[src/rtl/multicycle_control.sv]
// multicycle_control: multi-cycle instruction sequencer.
// Walks each instruction through FETCH/DECODE/EXEC/MEM/WB and drives the
// datapath enables for the current state. It waits on mem_ready in FETCH and
// MEM, with an optional timeout. It also keeps a sticky fault report and a
// count of retired instructions.
module multicycle_control #(
  parameter int OPCODE_W = 4,
  parameter int ALUOP_W  = 3,
  parameter int MAX_WAIT = 16,
  parameter int CNT_W    = 16
) (
  input  logic                clk,
  input  logic                rst,
  input  logic [OPCODE_W-1:0] opcode,
  input  logic                mem_ready,
  output logic                pc_write,
  output logic                ir_write,
  output logic                mem_read,
  output logic                mem_write,
  output logic                reg_dst,
  output logic                alu_src,
  output logic                mem_to_reg,
  output logic                reg_write,
  output logic                branch,
  output logic                jump,
  output logic [ALUOP_W-1:0]  alu_op,
  output logic [2:0]          state,
  output logic                retire,
  output logic [CNT_W-1:0]    instr_count,
  output logic                fault,
  output logic [1:0]          fault_code
);

  typedef enum logic [2:0] {
    S_FETCH  = 3'd0,
    S_DECODE = 3'd1,
    S_EXEC   = 3'd2,
    S_MEM    = 3'd3,
    S_WB     = 3'd4,
    S_FAULT  = 3'd7
  } state_t;

  // The counter only has to reach MAX_WAIT-1; the last waiting cycle is the
  // one where wait_q == MAX_WAIT-1.
  localparam int WAIT_W = (MAX_WAIT < 2) ? 1 : $clog2(MAX_WAIT);
  localparam logic [WAIT_W-1:0] WAIT_LAST = WAIT_W'((MAX_WAIT > 0) ? MAX_WAIT - 1 : 0);

  state_t              state_q, state_d;
  logic [OPCODE_W-1:0] op_q, op_d;
  logic [WAIT_W-1:0]   wait_q, wait_d;
  logic [CNT_W-1:0]    cnt_q, cnt_d;
  logic                fault_q, fault_d;
  logic [1:0]          fcode_q, fcode_d;
  logic                wait_expired;

  // Opcodes are compared zero-extended, so wider opcode fields only decode
  // the listed low values.
  function automatic logic op_legal(input logic [OPCODE_W-1:0] op);
    case (32'(op))
      32'h0, 32'h1, 32'h2, 32'h3, 32'h6,
      32'h7, 32'h8, 32'hA, 32'hE, 32'hF: op_legal = 1'b1;
      default:                           op_legal = 1'b0;
    endcase
  endfunction

  function automatic logic [ALUOP_W-1:0] op_alu(input logic [OPCODE_W-1:0] op);
    case (32'(op))
      32'h0:                      op_alu = ALUOP_W'(3'b000);
      32'h1:                      op_alu = ALUOP_W'(3'b001);
      32'h6, 32'hE:               op_alu = ALUOP_W'(3'b100);
      32'h7:                      op_alu = ALUOP_W'(3'b101);
      default:                    op_alu = ALUOP_W'(3'b011);
    endcase
  endfunction

  // Immediate B operand for ADDI and the address calculation of LW/SW.
  function automatic logic op_imm(input logic [OPCODE_W-1:0] op);
    op_imm = (32'(op) == 32'h3) || (32'(op) == 32'h8) || (32'(op) == 32'hA);
  endfunction

  // The destination is rd for the three-register ALU forms only.
  function automatic logic op_rd(input logic [OPCODE_W-1:0] op);
    case (32'(op))
      32'h0, 32'h1, 32'h2, 32'h6, 32'h7: op_rd = 1'b1;
      default:                           op_rd = 1'b0;
    endcase
  endfunction

  assign wait_expired = (MAX_WAIT > 0) && (wait_q == WAIT_LAST);

  // State and bookkeeping registers; reset may land mid-instruction.
  always_ff @(posedge clk or posedge rst) begin
    if (rst) begin
      state_q <= S_FETCH;
      op_q    <= '0;
      wait_q  <= '0;
      cnt_q   <= '0;
      fault_q <= 1'b0;
      fcode_q <= 2'b00;
    end else begin
      state_q <= state_d;
      op_q    <= op_d;
      wait_q  <= wait_d;
      cnt_q   <= cnt_d;
      fault_q <= fault_d;
      fcode_q <= fcode_d;
    end
  end

  // Next-state logic and per-state datapath enables.
  always_comb begin
    state_d    = state_q;
    op_d       = op_q;
    wait_d     = '0;        // cleared on every transition into FETCH/MEM
    cnt_d      = cnt_q;
    fault_d    = fault_q;
    fcode_d    = fcode_q;
    pc_write   = 1'b0;
    ir_write   = 1'b0;
    mem_read   = 1'b0;
    mem_write  = 1'b0;
    reg_dst    = 1'b0;
    alu_src    = 1'b0;
    mem_to_reg = 1'b0;
    reg_write  = 1'b0;
    branch     = 1'b0;
    jump       = 1'b0;
    alu_op     = '0;
    retire     = 1'b0;

    case (state_q)
      S_FETCH: begin
        mem_read = 1'b1;
        if (mem_ready) begin
          ir_write = 1'b1;
          pc_write = 1'b1;
          state_d  = S_DECODE;
        end else if (wait_expired) begin
          state_d = S_FAULT;
          fault_d = 1'b1;
          fcode_d = 2'b10;
        end else begin
          wait_d = wait_q + WAIT_W'(1);
        end
      end
      S_DECODE: begin
        // The instruction register is only valid from here on, so this
        // state decodes the live opcode and latches it for later states.
        op_d = opcode;
        if (!op_legal(opcode)) begin
          state_d = S_FAULT;
          fault_d = 1'b1;
          fcode_d = 2'b01;
        end else if (32'(opcode) == 32'hF) begin
          pc_write = 1'b1;
          jump     = 1'b1;
          retire   = 1'b1;
          state_d  = S_FETCH;
        end else begin
          state_d = S_EXEC;
        end
      end
      S_EXEC: begin
        alu_op  = op_alu(op_q);
        alu_src = op_imm(op_q);
        reg_dst = op_rd(op_q);
        if (32'(op_q) == 32'hE) begin
          // The datapath ANDs pc_write with its not-zero flag.
          branch   = 1'b1;
          pc_write = 1'b1;
          retire   = 1'b1;
          state_d  = S_FETCH;
        end else if ((32'(op_q) == 32'h8) || (32'(op_q) == 32'hA)) begin
          state_d = S_MEM;
        end else begin
          state_d = S_WB;
        end
      end
      S_MEM: begin
        alu_op    = op_alu(op_q);
        alu_src   = op_imm(op_q);
        mem_read  = (32'(op_q) == 32'h8);
        mem_write = (32'(op_q) == 32'hA);
        if (mem_ready) begin
          if (32'(op_q) == 32'h8) begin
            state_d = S_WB;
          end else begin
            retire  = 1'b1;
            state_d = S_FETCH;
          end
        end else if (wait_expired) begin
          state_d = S_FAULT;
          fault_d = 1'b1;
          fcode_d = 2'b11;
        end else begin
          wait_d = wait_q + WAIT_W'(1);
        end
      end
      S_WB: begin
        alu_op     = op_alu(op_q);
        alu_src    = op_imm(op_q);
        reg_dst    = op_rd(op_q);
        reg_write  = 1'b1;
        mem_to_reg = (32'(op_q) == 32'h8);
        retire     = 1'b1;
        state_d    = S_FETCH;
      end
      S_FAULT: begin
        state_d = S_FAULT;
      end
      default: begin
        state_d = S_FETCH;
      end
    endcase

    if (retire) begin
      cnt_d = cnt_q + CNT_W'(1);
    end

    // Hold every enable low for as long as reset is asserted.
    if (rst) begin
      pc_write   = 1'b0;
      ir_write   = 1'b0;
      mem_read   = 1'b0;
      mem_write  = 1'b0;
      reg_dst    = 1'b0;
      alu_src    = 1'b0;
      mem_to_reg = 1'b0;
      reg_write  = 1'b0;
      branch     = 1'b0;
      jump       = 1'b0;
      alu_op     = '0;
      retire     = 1'b0;
    end
  end

  assign state       = state_q;
  assign instr_count = cnt_q;
  assign fault       = fault_q;
  assign fault_code  = fcode_q;

endmodule

[config.mk]
export PLATFORM = asap7
export DESIGN_NAME = multicycle_control
export DESIGN_NICKNAME = d
export VERILOG_FILES = /design/src/rtl/multicycle_control.sv
export SDC_FILE = /design/constraint.sdc
export NUM_CORES = 1
export LEC_CHECK = 0
export ABC_AREA = 1
export BUFFER_PORTS_ARGS = -buffer_cell BUFx2_ASAP7_75t_R
export CAP_MARGIN = 20
export CORE_AREA = 1.5 1.5 8.9 9.1
export CORNER = TC
export CTS_CLUSTER_SIZE = 24
export DETAILED_ROUTE_END_ITERATION = 6
export DIE_AREA = 0 0 10.4 10.6
export PLACE_DENSITY_LB_ADDON = 0.05
export SLEW_MARGIN = 10
export SYNTH_ARGS = -nofsm -noshare
export SYNTH_HDL_FRONTEND = slang
export SYNTH_SLANG_ARGS = --single-unit
[constraint.sdc]
# times in ps, capacitances in fF
create_clock -name clk -period 838 [get_ports clk]
set_input_delay 167.6 -clock clk [delete_from_list [all_inputs] [get_ports clk]]
set_output_delay 167.6 -clock clk [all_outputs]
set_load 1 [all_outputs]
==> Yosys cells after proc, flatten, opt, wreduce, memory -nomap -nowiden <==
Memory sizes are Yosys's and may differ from the RTL's.
Cells that the tools add are included.
{ "op_classes": {"n_addsub": 2, "reduce_logical": 14, "mux": 55, "n_eq_ne": 22} }
{ "op_table": {"columns": ["operator", "n"], "rows": [
  ["2-to-1 mux 1 bit", 30],
  ["2-to-1 mux 3 bit", 9],
  ["equality test 4 bit (second input constant)", 5],
  ["adder 16 x 1 -> 16 bit (second input constant)", 1],
  ["one-hot mux 3 bit (5 select lines)", 1],
  ["2-to-1 mux 2 bit", 6],
  ["2-to-1 mux 4 bit", 3],
  ["inequality test 2 bit (second input constant)", 6],
  ["one-hot mux 3 bit (4 select lines)", 1],
  ["equality test 4 x 2 -> 1 bit (second input constant)", 2],
  ["equality test 4 x 3 -> 1 bit (second input constant)", 2],
  ["equality test 3 x 2 -> 1 bit (second input constant)", 2],
  ["equality test 3 bit (second input constant)", 2],
  ["one-hot mux 2 bit (3 select lines)", 1],
  ["AND reduction 6 bit", 1],
  ["OR reduction 2 bit", 3],
  ["OR reduction 5 bit", 1],
  ["adder 4 x 1 -> 4 bit (second input constant)", 1],
  ["equality test 4 x 1 -> 1 bit (second input constant)", 1],
  ["zero test 4 bit", 1],
  ["one-hot mux 1 bit (2 select lines)", 2],
  ["one-hot mux 1 bit (4 select lines)", 1],
  ["AND reduction 4 bit", 1],
  ["equality test 3 x 1 -> 1 bit (second input constant)", 1],
  ["7 further kinds", 9]
]} }
{ "totals": {"ff_bits": 30, "word_cells": 100, "mem_bits_ro": 16, "mem_count": 1, "output_inout_bits": 36} }
{ "mem_list": {"columns": ["memory", "words", "word_bits", "rd", "rd_clocked_by_memory_dff", "write_ports", "line", "rtl"], "rows": [
  ["(name not given)", 16, 1, 1, 0, 0, "59", "case (32'(op))"]
]} }

==> Logic depth before layout (Yosys ltp) <==
Gate-level depths: netlist of run 1.
{ "depth": {"word_depth": 5, "mapped_depth": 10, "ltp_nobuf": 9} }

==> Least setup slack after synthesis of run 1 <==
No wires, ideal clock.
{ "synth_path": {"path_kind": "input-to-output", "start": "in rst", "end": "out pc_write", "cell_stages": 4, "setup_slack_ps": 303.1, "arrival_ps": 367.3, "required_ps": 670.4, "n_path_buf": 1, "cell_sequence": "BUFx2 > INVx1 > AND3x1 > AO21x1"} }
{ "synth_between": {"elab_chain_len": 1} }
{ "synth_rtl": {"columns": ["item", "line", "rtl"], "rows": [
  ["from (decl)", "13", "input logic rst,"],
  ["2-to-1 mux 1 bit", "221", "if (rst) begin"],
  ["to (decl)", "16", "output logic pc_write,"]
]} }
No other way between the ends.

==> Worst setup path in the final report of run 1 <==
{ "layout_path": {"start": "in opcode[1]", "end": "out retire"} }
{ "layout_between": {"elab_chain_len": 5, "elab_cells_between_ends": 7, "classes_between": "1 x eq/ne; 5 x mux; 1 x memory"} }
{ "layout_rtl": {"columns": ["item", "line", "rtl"], "rows": [
  ["from (decl)", "14", "input logic [OPCODE_W-1:0] opcode,"],
  ["memory read (16 x 1 bit) / equality test 4 bit (equally long branches)", null, null],
  ["2-to-1 mux 1 bit (on tied branches)", "131, 154", null],
  ["2-to-1 mux 1 bit *", "150", "if (!op_legal(opcode)) begin"],
  ["one-hot mux 1 bit (4 select lines) *", "131", "case (state_q)"],
  ["2-to-1 mux 1 bit *", "221", null],
  ["to (decl)", "28", "output logic retire,"]
]} }
Mark *: on every way between the ends. The rest lies on a longest branch, timed or not. The select of a mux whose other input is x is not followed.

==> metrics.txt, run 1 <==
vias in the first global route 2138; synth warn 1; final setup margin 294 ps; Max Freq 1840 MHz; CP Capture Type output port; Placed Area 36.5 µm²; vias 2198; average size of a mapped cell 0.127 µm²; DRC errors left 0; worst skew pair latency 51 ps; Bufs on Longest Clock Path 2; Post-CTS Hold Buffers 0; Ant. Diodes 0; Compound-Gate Fraction of Synth Area 15.9%; Filler cells 323; placed cells 366; sequential fraction of the synthesis area 36.2%; largest family of logic cells by synthesized area simple AND/OR/NAND/NOR gates; IO Port Bufs 42; outcome finished, final reports clean; share of cells above drive strength 1 30.0%; worst slack at placement 294 ps; setup violators final 0; M4 WL 42 µm; Die ar. 110 µm²; largest net degree at the start of global routing 26; Final Critical Period 544 ps; Max IR drop VDD 0.719 mV; num ports 43; DRT M2 WL 203 µm; CP Data Arrival Time 376 ps; Leak 0.0329 µW; share of power burned in registers 45.4%; Post-Route WL 554 µm; setup TNS 0 ps; # clock sinks 30; Die Y-Extent 10.6 µm; CTS buffer count 5; required time of the critical path 670 ps; Reg2Reg Setup Slack 503 ps; GRT overflow 0; max-cap violations 0; part of the cycle the worst path needs 64.9%; flops & latches, synth 30; Post-CTS Setup Bufs 0; Comb pwr share 9.4%; root buf cell BUFx2; Via density 5.88; HPWL Detailed 463 µm; H-tree levels 2; type of the worst setup path input pin to output port; All-Layer GR Usage 6.51%; Mapped Cells 247; Cell Area, Synth 31.4 µm²; switch share 29.4%; RSZ-0062 raised after global routing false; ANT nets after route 0; adder-cell share of the synthesized area 0%; max-slew violations 0; DRC marker count from the first detailed-route iteration 34; WL/cell 1.48 µm; CTS tree built; fraction of power consumed by the clock network 45.2%; Reg clk slew, reported paths 32 ps; Slew @ Worst Pin 105 ps; crit path max fanout 17; Worst Hold Class flip-flop to flip-flop; Switching Power 20.1 µW; XOR/XNOR share of the synthesized area 5.15%; PostCTS Resize Cnt 0; Startpoint Class input pin; Rel. slew slack 67.3%; Synth cell types 30; P&R area growth vs syn 18.8%; Int Pwr 48.2 µW; Final Hold Fails 0; Rows 27; Starting Density 58.7%; fin nets 326; first drt pass iteration count 2; routed wl M3 288 µm; gpl congestion 0.542; Final Util 69.7%; Die X-Extent 10.4 µm; core area 53.5 µm²; PwrDens 1830 nW/µm²; Finished Cell Area 37.3 µm²; first-pass GRT wire length 944 µm; clk_skew 5.05 ps; area share of and/or/nand/nor cells after synthesis 32.2%; Layout Cells excl Fill 374
[cells in the final DEF, fill, tap and decap left out]
cell / n
DFFASRHQNx1: 30
NAND2x1: 28
INVx4: 1
AOI21x1: 8
AND2x2: 11
XOR2x2: 9
BUFx8: 1
TIEHIx1: 30
NAND3x1: 5
INVx1: 43
OAI21x1: 11
NOR3x1: 2
OA21x2: 7
BUFx10: 1
NOR2x2: 5
AO21x2: 3
INVx8: 1
BUFx3: 1
AOI22x1: 1
AND3x1: 14
AO21x1: 15
INVx3: 1
INVx2: 4
AND4x1: 5
NOR2x1: 27
AOI211x1: 1
XOR2x1: 1
BUFx2: 47
OR3x1: 2
AO32x1: 1
NAND2x2: 4
[layout make-up]
| class | count | area, µm² | area share (%) |
|---|---|---|---|
| multi-input combinational | 160 | 16.7 | 44.8 |
| clock buffer | 7 | 0.744 | 1.99 |
| tap | 54 | 1.57 | 4.22 |
| timing repair buffer | 43 | 3.15 | 8.44 |
| inverter | 49 | 2.33 | 6.25 |
| clock inverter | 1 | 0.0875 | 0.235 |
| sequential | 30 | 11.4 | 30.5 |
| tie | 30 | 1.31 | 3.52 |
[power groups by stage]
stage               sequential, µW  combinational [µW]  clock (µW)
finish                        31.0                6.42        30.9
CTS                           31.0                6.42        31.2
floorplan                     32.1                4.97           0
global route                  31.0                6.87        32.9
detailed placement            32.1                6.41           0
global placement              32.1                6.34           0
[cell usage after synthesis (all sizes together)]
cell       instances  area share (%)
INV               49             7.4
NAND2             32             9.7
NOR2              32             9.8
DFFASRHQN         30              36
AO21              18             5.2
AND3              14             3.9
AND2              11             3.1
OAI21             11             4.1
XOR2              10             5.2
AOI21              8             3.0
BUF                7             3.0
OA21               7             2.3
AND4               5             1.6
NAND3              5             2.6
NOR3               2             1.0
OR3                2            0.56
AO32               1            0.37
AOI211             1            0.56
AOI22              1            0.46
TIEHI              1            0.14
[stage by stage]
stage | hold slack [ps] | power, µW
final | 55.9 | 68.4
after global routing | 57.1 | 70.8
after CTS | 55.4 | 68.7
after detailed placement | 55.5 | 38.5
after global placement | 56.6 | 38.4
after floorplan | 53.9 | 37.1
[cells by family after synthesis]
| group | count (synthesis) |
|---|---|
| other cells | 1 |
| flops | 30 |
| buf+inv | 56 |
| xor+xnor | 10 |
| simple gates | 103 |
| compound gates | 47 |
[layer usage]
| metal | vias up | track usage (%) | part of all wire [%] |
|---|---|---|---|
| M6 | 0 | 0 | 0 |
| M1 | 879 | - | - |
| M3 | 108 | 13.8 | 52 |
| M4 | 27 | 2.74 | 7.6 |
| M5 | 0 | 2.09 | 3.6 |
| M2 | 1184 | 12.9 | 37 |
| M7 | - | 0 | 0 |
[path summary, 6_finish.rpt]
| check | start | end | cells after the start |
|---|---|---|---|
| max | opcode[1] | retire | 9 |
| min | fault | fault | 1 |
| max reg2reg | state[2] | instr_count[10] | 9 |
| min reg2reg | fault | fault | 1 |
| max in group asynchronous | rst | fault_code[0] | 3 |
| min in group asynchronous | rst | wait_q[3] | 2 |
[state kept, by name (all words and copies together) (netlist names)]
register / cells
fault_code: 2
wait_q: 4
op_q: 4
fault: 1
state: 3
instr_count: 16
[critical path: stages]
cell and delay, ps:
BUFx2 16, NAND2x1 14, NOR2x1 22, INVx1 18, NOR2x2 15, NOR2x2 16
NAND2x2 50, AND2x2 35, BUFx2 19
(Power assumes the default switching activity.)
==> inputs of run 2 (changes only) <==
--- a/config.mk
+++ b/config.mk
@@ -5,14 +5,14 @@
 export SDC_FILE = /design/constraint.sdc
 export NUM_CORES = 1
 export LEC_CHECK = 0
-export ABC_AREA = 1
+export ABC_AREA = 0
 export BUFFER_PORTS_ARGS = -buffer_cell BUFx2_ASAP7_75t_R
 export CAP_MARGIN = 20
-export CORE_AREA = 1.5 1.5 8.9 9.1
+export CORE_AREA = 1.5 1.5 8.8 9
 export CORNER = TC
 export CTS_CLUSTER_SIZE = 24
 export DETAILED_ROUTE_END_ITERATION = 6
-export DIE_AREA = 0 0 10.4 10.6
+export DIE_AREA = 0 0 10.3 10.5
 export PLACE_DENSITY_LB_ADDON = 0.05
 export SLEW_MARGIN = 10
 export SYNTH_ARGS = -nofsm -noshare
==> constraint.sdc (replaced) <==
# times in ps, capacitances in fF
create_clock -name clk -period 560 [get_ports clk]
set_input_delay 112 -clock clk [delete_from_list [all_inputs] [get_ports clk]]
set_output_delay 112 -clock clk [all_outputs]
set_load 1 [all_outputs]
==> metrics.txt, run 2 <==
outcome finished, final reports clean; first-pass GRT wire length 898 µm (-4.9%); max-slew violations 0 (unchanged); RSZ-0062 raised after global routing false; CP bufs+invs 1 (-2); part of the cycle the worst path needs 81.5%; Ant. Diodes 0 (unchanged); Placed Area 33.4 µm² (-8.4%); routed wl M3 267 µm (-7.3%); commonest cells after routing, fill and taps aside BUFx2 (49), INVx1 (31), DFFASRHQNx1 (30), TIEHIx1 (30), OA21x2 (17); largest net degree at the start of global routing 29 (+12%); max reg flops 16 (unchanged); average size of a mapped cell 0.139 µm² (+9.6%); largest family of logic cells by synthesized area simple AND/OR/NAND/NOR gates; hold path start fault; Leak 0.0245 µW (-26%); Filler cells 327 (+1.2%); Via density 6.20 (+5.5%); # clock sinks 30 (unchanged); setup violators final 0 (unchanged); Final Util 64.4% (-5.2 points); Post-CTS Setup Bufs 0 (unchanged); Post-CTS Hold Buffers 0 (unchanged); worst skew pair latency 50 ps (about the same); Area contributors post-synth DFFASRHQNx1 (39%), XNOR2x1 (6.7%), OA21x2 (6.0%); required time of the critical path 448 ps (-222 ps); crit path max fanout 16 (-1); max-cap violations 0 (unchanged); FF+latch area 11.4 µm² (unchanged); ys flop type DFFASRHQNx1; Startpoint Class flip-flop; area share of and/or/nand/nor cells after synthesis 19.8% (-12 points); M4 WL 50 µm (+19%); CTS tree built; Slew @ Worst Pin 92.9 ps (-11.6 ps); PwrDens 10600 nW/µm² (+480%); PostCTS Resize Cnt 0 (unchanged); crit path from op_q[1]; Die X-Extent 10.3 µm (-0.96%); Synth cell types 35 (+17%); top post-synthesis cells by count INVx1 (31), DFFASRHQNx1 (30), OA21x2 (17); All-Layer GR Usage 6.28% (-0.23 points); Final Hold Fails 0 (unchanged); Rows 27 (unchanged); Reg2Reg Launch Point op_q[1]; HPWL Detailed 415 µm (-10%); synth warn 1 (unchanged); Cell Area, Synth 28.9 µm² (-8.1%); CP peak stage delay 99 ps (+49 ps); Max Freq 2190 MHz; XOR/XNOR share of the synthesized area 10.6% (+5.4 points); crit path cell chain NOR2x2 -> AND3x1 -> AO32x2 -> OR2x2 -> AND2x2 -> BUFx2; num ports 43 (unchanged); Starting Density 54.7% (-4.0 points); setup TNS 0 ps (unchanged); Mapped Cells 207 (-16%); gpl congestion 0.540 (-0.26%); Post-Route WL 533 µm (-3.8%); WL/cell 1.62 µm (+9.4%); vias 2039 (-7.2%); CP Capture Type output port; first drt pass iteration count 2 (unchanged); commonest non-fill, non-tap cell in the layout BUFx2; clk_skew 4.83 ps (-0.221 ps); vias in the first global route 1855 (-13%); Max IR drop VDD 1.79 mV (+150%); core area 52.8 µm² (-1.5%); flops & latches, synth 30 (unchanged); DRC marker count from the first detailed-route iteration 21 (-38%); root buf cell BUFx2; cell family with most CP delay simple AND/OR/NAND/NOR gates; share of cells above drive strength 1 38.9% (+8.9 points); Worst Hold Class flip-flop to flip-flop; DRT M2 WL 198 µm (-2.5%); GRT overflow 0 (unchanged); cell at the slowest stage of the critical path DFFASRHQNx1; Bufs on Longest Clock Path 2 (unchanged); H-tree levels 2 (unchanged); Reg clk slew, reported paths 30 ps (-2 ps); ANT nets after route 0 (unchanged); DRC errors left 0 (unchanged); Compound-Gate Fraction of Synth Area 19.4% (+3.5 points); Rel. slew slack 71.0% (+3.6 points); sequential fraction of the synthesis area 39.4% (+3.2 points); CTS buffer count 5 (unchanged); asr flop ratio synth 100% (unchanged); most frequent cell after synthesis INVx1; dominant cell type by area after synthesis DFFASRHQNx1; Die ar. 108 µm² (-1.9%); Finished Cell Area 34.0 µm² (-8.9%); type of the worst setup path flip-flop to output port; IO Port Bufs 42 (unchanged); P&R area growth vs syn 17.8%; Final Critical Period 456 ps; CP Data Arrival Time 344 ps (-32 ps); top-area cell type share of the netlist area 39.4% (+3.2 points); Die Y-Extent 10.5 µm (-0.94%); adder-cell share of the synthesized area 0% (unchanged); area occupied by multi-input gates 14.3 µm² (-14%); Fin Hold WS 55.5 ps (-0.433 ps); fin nets 281 (-14%)
## run 2: cell types whose count changed after synthesis, sizes merged, moves of 6 or more
cell,previous run,this run
INV,49,35
OR3,2,9
OA21,7,17
AOI21,8,2
XOR2,10,1
NOR2,32,12
OA211,0,12
XNOR2,0,17
AO21,18,7
NAND2,32,7
## run 2: worst register-to-register path, stage by stage (launching register included)
cell and delay, ps:
DFFASRHQNx1 99, NOR2x2 34, AND3x1 29, AO32x2 57, OA211x2 42, XNOR2x2 29
## run 2: kinds of logic after synthesis
kind of cell,count (synthesis)
buffers and inverters,47
DFF,30
other,1
xor gates and xnor gates,18
and+or+nand+nor,61
AOI/OAI and AO/OA,50
## run 2: per-stage QoR
| step | std cells | setup WS (ps) | power (µW) |
|---|---|---|---|
| 2_1_floorplan | 236 | 154 | 302 |
| 3_3_place_gp | 321 | 152 | 328 |
| 3_5_place_dp | 321 | 150 | 329 |
| 4_1_cts | 329 | 103 | 363 |
| 5_1_grt | 329 | 90.8 | 377 |
| 6_report | 329 | 104 | 360 |
## run 2: report_power, final
| part | total [µW] | switching [µW] | internal (µW) |
|---|---|---|---|
| Clock | 34.9 | 21.6 | 13.3 |
| Sequential | 147 | 47.1 | 99.6 |
| Combinational | 179 | 83.3 | 95.5 |
| Total | 360 | 152 | 208 |
## run 2: worst paths after layout
kind                                        end  slack [ps]  depth (start not counted)
worst max-delay path                     retire         104                          6
worst min-delay path                      fault          55                          1
worst max register to register  instr_count[14]         254                          5
worst min register to register            fault          55                          1
max in group asynchronous        instr_count[4]         395                          3
min in group asynchronous                 fault          74                          2
## run 2: layer usage
| layer | share of wire, % | vias to the layer above | GRT usage, % |
|---|---|---|---|
| M7 | 0 | - | 0 |
| M5 | 3.0 | 0 | 1.89 |
| M1 | - | 776 | - |
| M4 | 9.4 | 28 | 2.37 |
| M2 | 37 | 1116 | 13.7 |
| M3 | 50 | 119 | 12.6 |
| M6 | 0 | 0 | 0 |
## run 2: layout make-up
class	instances	area share, %
Tap cell	54	4.63
Clock buffer	7	1.50
Timing Repair Buffer	43	9.27
Sequential cell	30	33.5
Clock inverter	1	0.215
Tie cell	30	3.86
Multi-Input combinational cell	129	42.2
Inverter	35	4.89
==> inputs of run 3 (changes only) <==
==> constraint.sdc (replaced) <==
# times in ps, capacitances in fF
create_clock -name clk -period 425 [get_ports clk]
set_input_delay 85 -clock clk [delete_from_list [all_inputs] [get_ports clk]]
set_output_delay 85 -clock clk [all_outputs]
set_load 1 [all_outputs]
==> metrics.txt, run 3 (synthesized netlist as in run 2, its figures left out) <==
outcome finished, final reports clean; Switching Power 206 µW (+35%); required time of the critical path 340 ps (-108 ps); Leak 0.0253 µW (+3.6%); share of cells above drive strength 1 39.6% (+0.66 points); DRC errors left 0 (unchanged); Starting Density 54.7% (unchanged); commonest non-fill, non-tap cell in the layout BUFx2; clk_skew 4.93 ps (+0.103 ps); Rel. slew slack 61.1% (-9.9 points); Reg clk slew, reported paths 32 ps (+2 ps); area occupied by multi-input gates 14.3 µm² (unchanged); DRC marker count from the first detailed-route iteration 33 (+57%); worst skew pair latency 51 ps (about the same); commonest cells after routing, fill and taps aside BUFx2 (47), INVx1 (31), DFFASRHQNx1 (30), TIEHIx1 (30), OA21x2 (17); FF+latch area 11.4 µm² (unchanged); Max Freq 2440 MHz; Final Critical Period 410 ps; Rows 27 (unchanged); Post-CTS Hold Buffers 0 (unchanged); ANT nets after route 0 (unchanged); Layout Cells excl Fill 332 (+0.91%); fraction of power consumed by the clock network 12.3% (+2.6 points); fin nets 284 (+1.1%); Int Pwr 290 µW (+39%); gpl congestion 0.541 (+0.17%); Filler cells 300 (-8.3%); HPWL Detailed 447 µm (+7.6%); max reg flops 16 (unchanged); Bufs on Longest Clock Path 2 (unchanged); P&R area growth vs syn 19.6%; WL/cell 1.73 µm (+6.7%); placed cells 324 (+0.93%); Ant. Diodes 0 (unchanged); setup TNS 0 ps (unchanged); vias in the first global route 2013 (+8.5%); largest net degree at the start of global routing 16 (-45%); Finished Cell Area 34.5 µm² (+1.5%); CTS tree built; core area 52.8 µm² (unchanged); share of power burned in registers 39.1% (-1.6 points); Slew @ Worst Pin 125 ps (+31.7 ps); part of the cycle the worst path needs 96.5%; root buf cell BUFx2; CP Data Arrival Time 325 ps (-19 ps); PwrDens 14400 nW/µm² (+35%); num ports 43 (unchanged); Die X-Extent 10.3 µm (unchanged); CTS buffer count 5 (unchanged); Worst Hold Class input pin to flip-flop; crit path max fanout 8 (-8); worst slack at placement 78.6 ps (-71.4 ps); Final Hold Fails 0 (unchanged); first drt pass iteration count 2 (unchanged); CP Capture Type output port; max-slew violations 0 (unchanged); Die ar. 108 µm² (unchanged); IO Port Bufs 42 (unchanged); Post-CTS Setup Bufs 0 (unchanged); All-Layer GR Usage 6.66% (+0.38 points); # clock sinks 30 (unchanged); Via density 6.36 (+2.6%); final setup margin 14.9 ps (-88.8 ps); PostCTS Resize Cnt 0 (unchanged); first-pass GRT wire length 952 µm (+6.0%); switch share 41.5% (-0.66 points); vias 2111 (+3.5%); max-cap violations 0 (unchanged); Die Y-Extent 10.5 µm (unchanged); Startpoint Class flip-flop; RSZ-0062 raised after global routing false; Placed Area 33.7 µm² (+0.79%); type of the worst setup path flip-flop to output port; Post-Route WL 574 µm (+7.7%); setup violators final 0 (unchanged); Max IR drop VDD 2.54 mV (+42%); GRT overflow 0 (unchanged); Comb pwr share 48.6% (-1.0 points); H-tree levels 2 (unchanged)
==> run 3: cell count changes in the layout (fill, tap and decap cells not counted), sizes merged <==
cell	delta
BUF	+3
==> run 3: critical path, stage by stage (launching register included) <==
cell and delay (ps):
DFFASRHQNx1 100, NOR2x2 33, AND3x1 29, AO32x2 41, OR2x2 29, AND2x2 21
BUFx2 19
==> run 3: through the flow <==
step	util [%]	power, µW	hold WS, ps
6_report	65.4	495	52.0
5_1_grt	65.4	516	49.2
3_3_place_gp	63.8	436	56.7
3_5_place_dp	63.8	438	57.5
4_1_cts	65.4	498	51.1
2_1_floorplan	-	398	53.9
==> run 3: cell type report <==
type	count	area share [%]
tap	54	4.56
timing repair buffer	46	9.89
multi-input combinational	129	41.5
inverter	35	4.82
sequential	30	33.0
clock inverter	1	0.254
clock buffer	7	2.16
tie	30	3.80
==> run 3: path summary, 6_finish.rpt <==
check	start	end	slack, ps	cells after the start
max in group asynchronous	rst	instr_count[12]	268	3
min in group asynchronous	rst	state[2]	66	2
worst max register to register	op_q[1]	instr_count[2]	103	6
worst max-delay path	op_q[1]	retire	15	6
worst min register to register	fault	fault	56	1
worst min-delay path	mem_ready	wait_q[3]	52	2
==> run 3: power groups by stage <==
stage,combinational (µW),clock [µW],sequential [µW]
6_report,241,61.0,194
2_1_floorplan,233,0,165
3_5_place_dp,241,0,197
4_1_cts,242,62.0,194
5_1_grt,254,64.1,198
3_3_place_gp,240,0,196
==> run 3: layer usage <==
metal | GRT usage, % | wire length [µm]
M7 | 0 | 0
M4 | 2.56 | 51
M6 | 0 | 0
M2 | 13.9 | 212
M5 | 2.08 | 18
M3 | 13.8 | 291
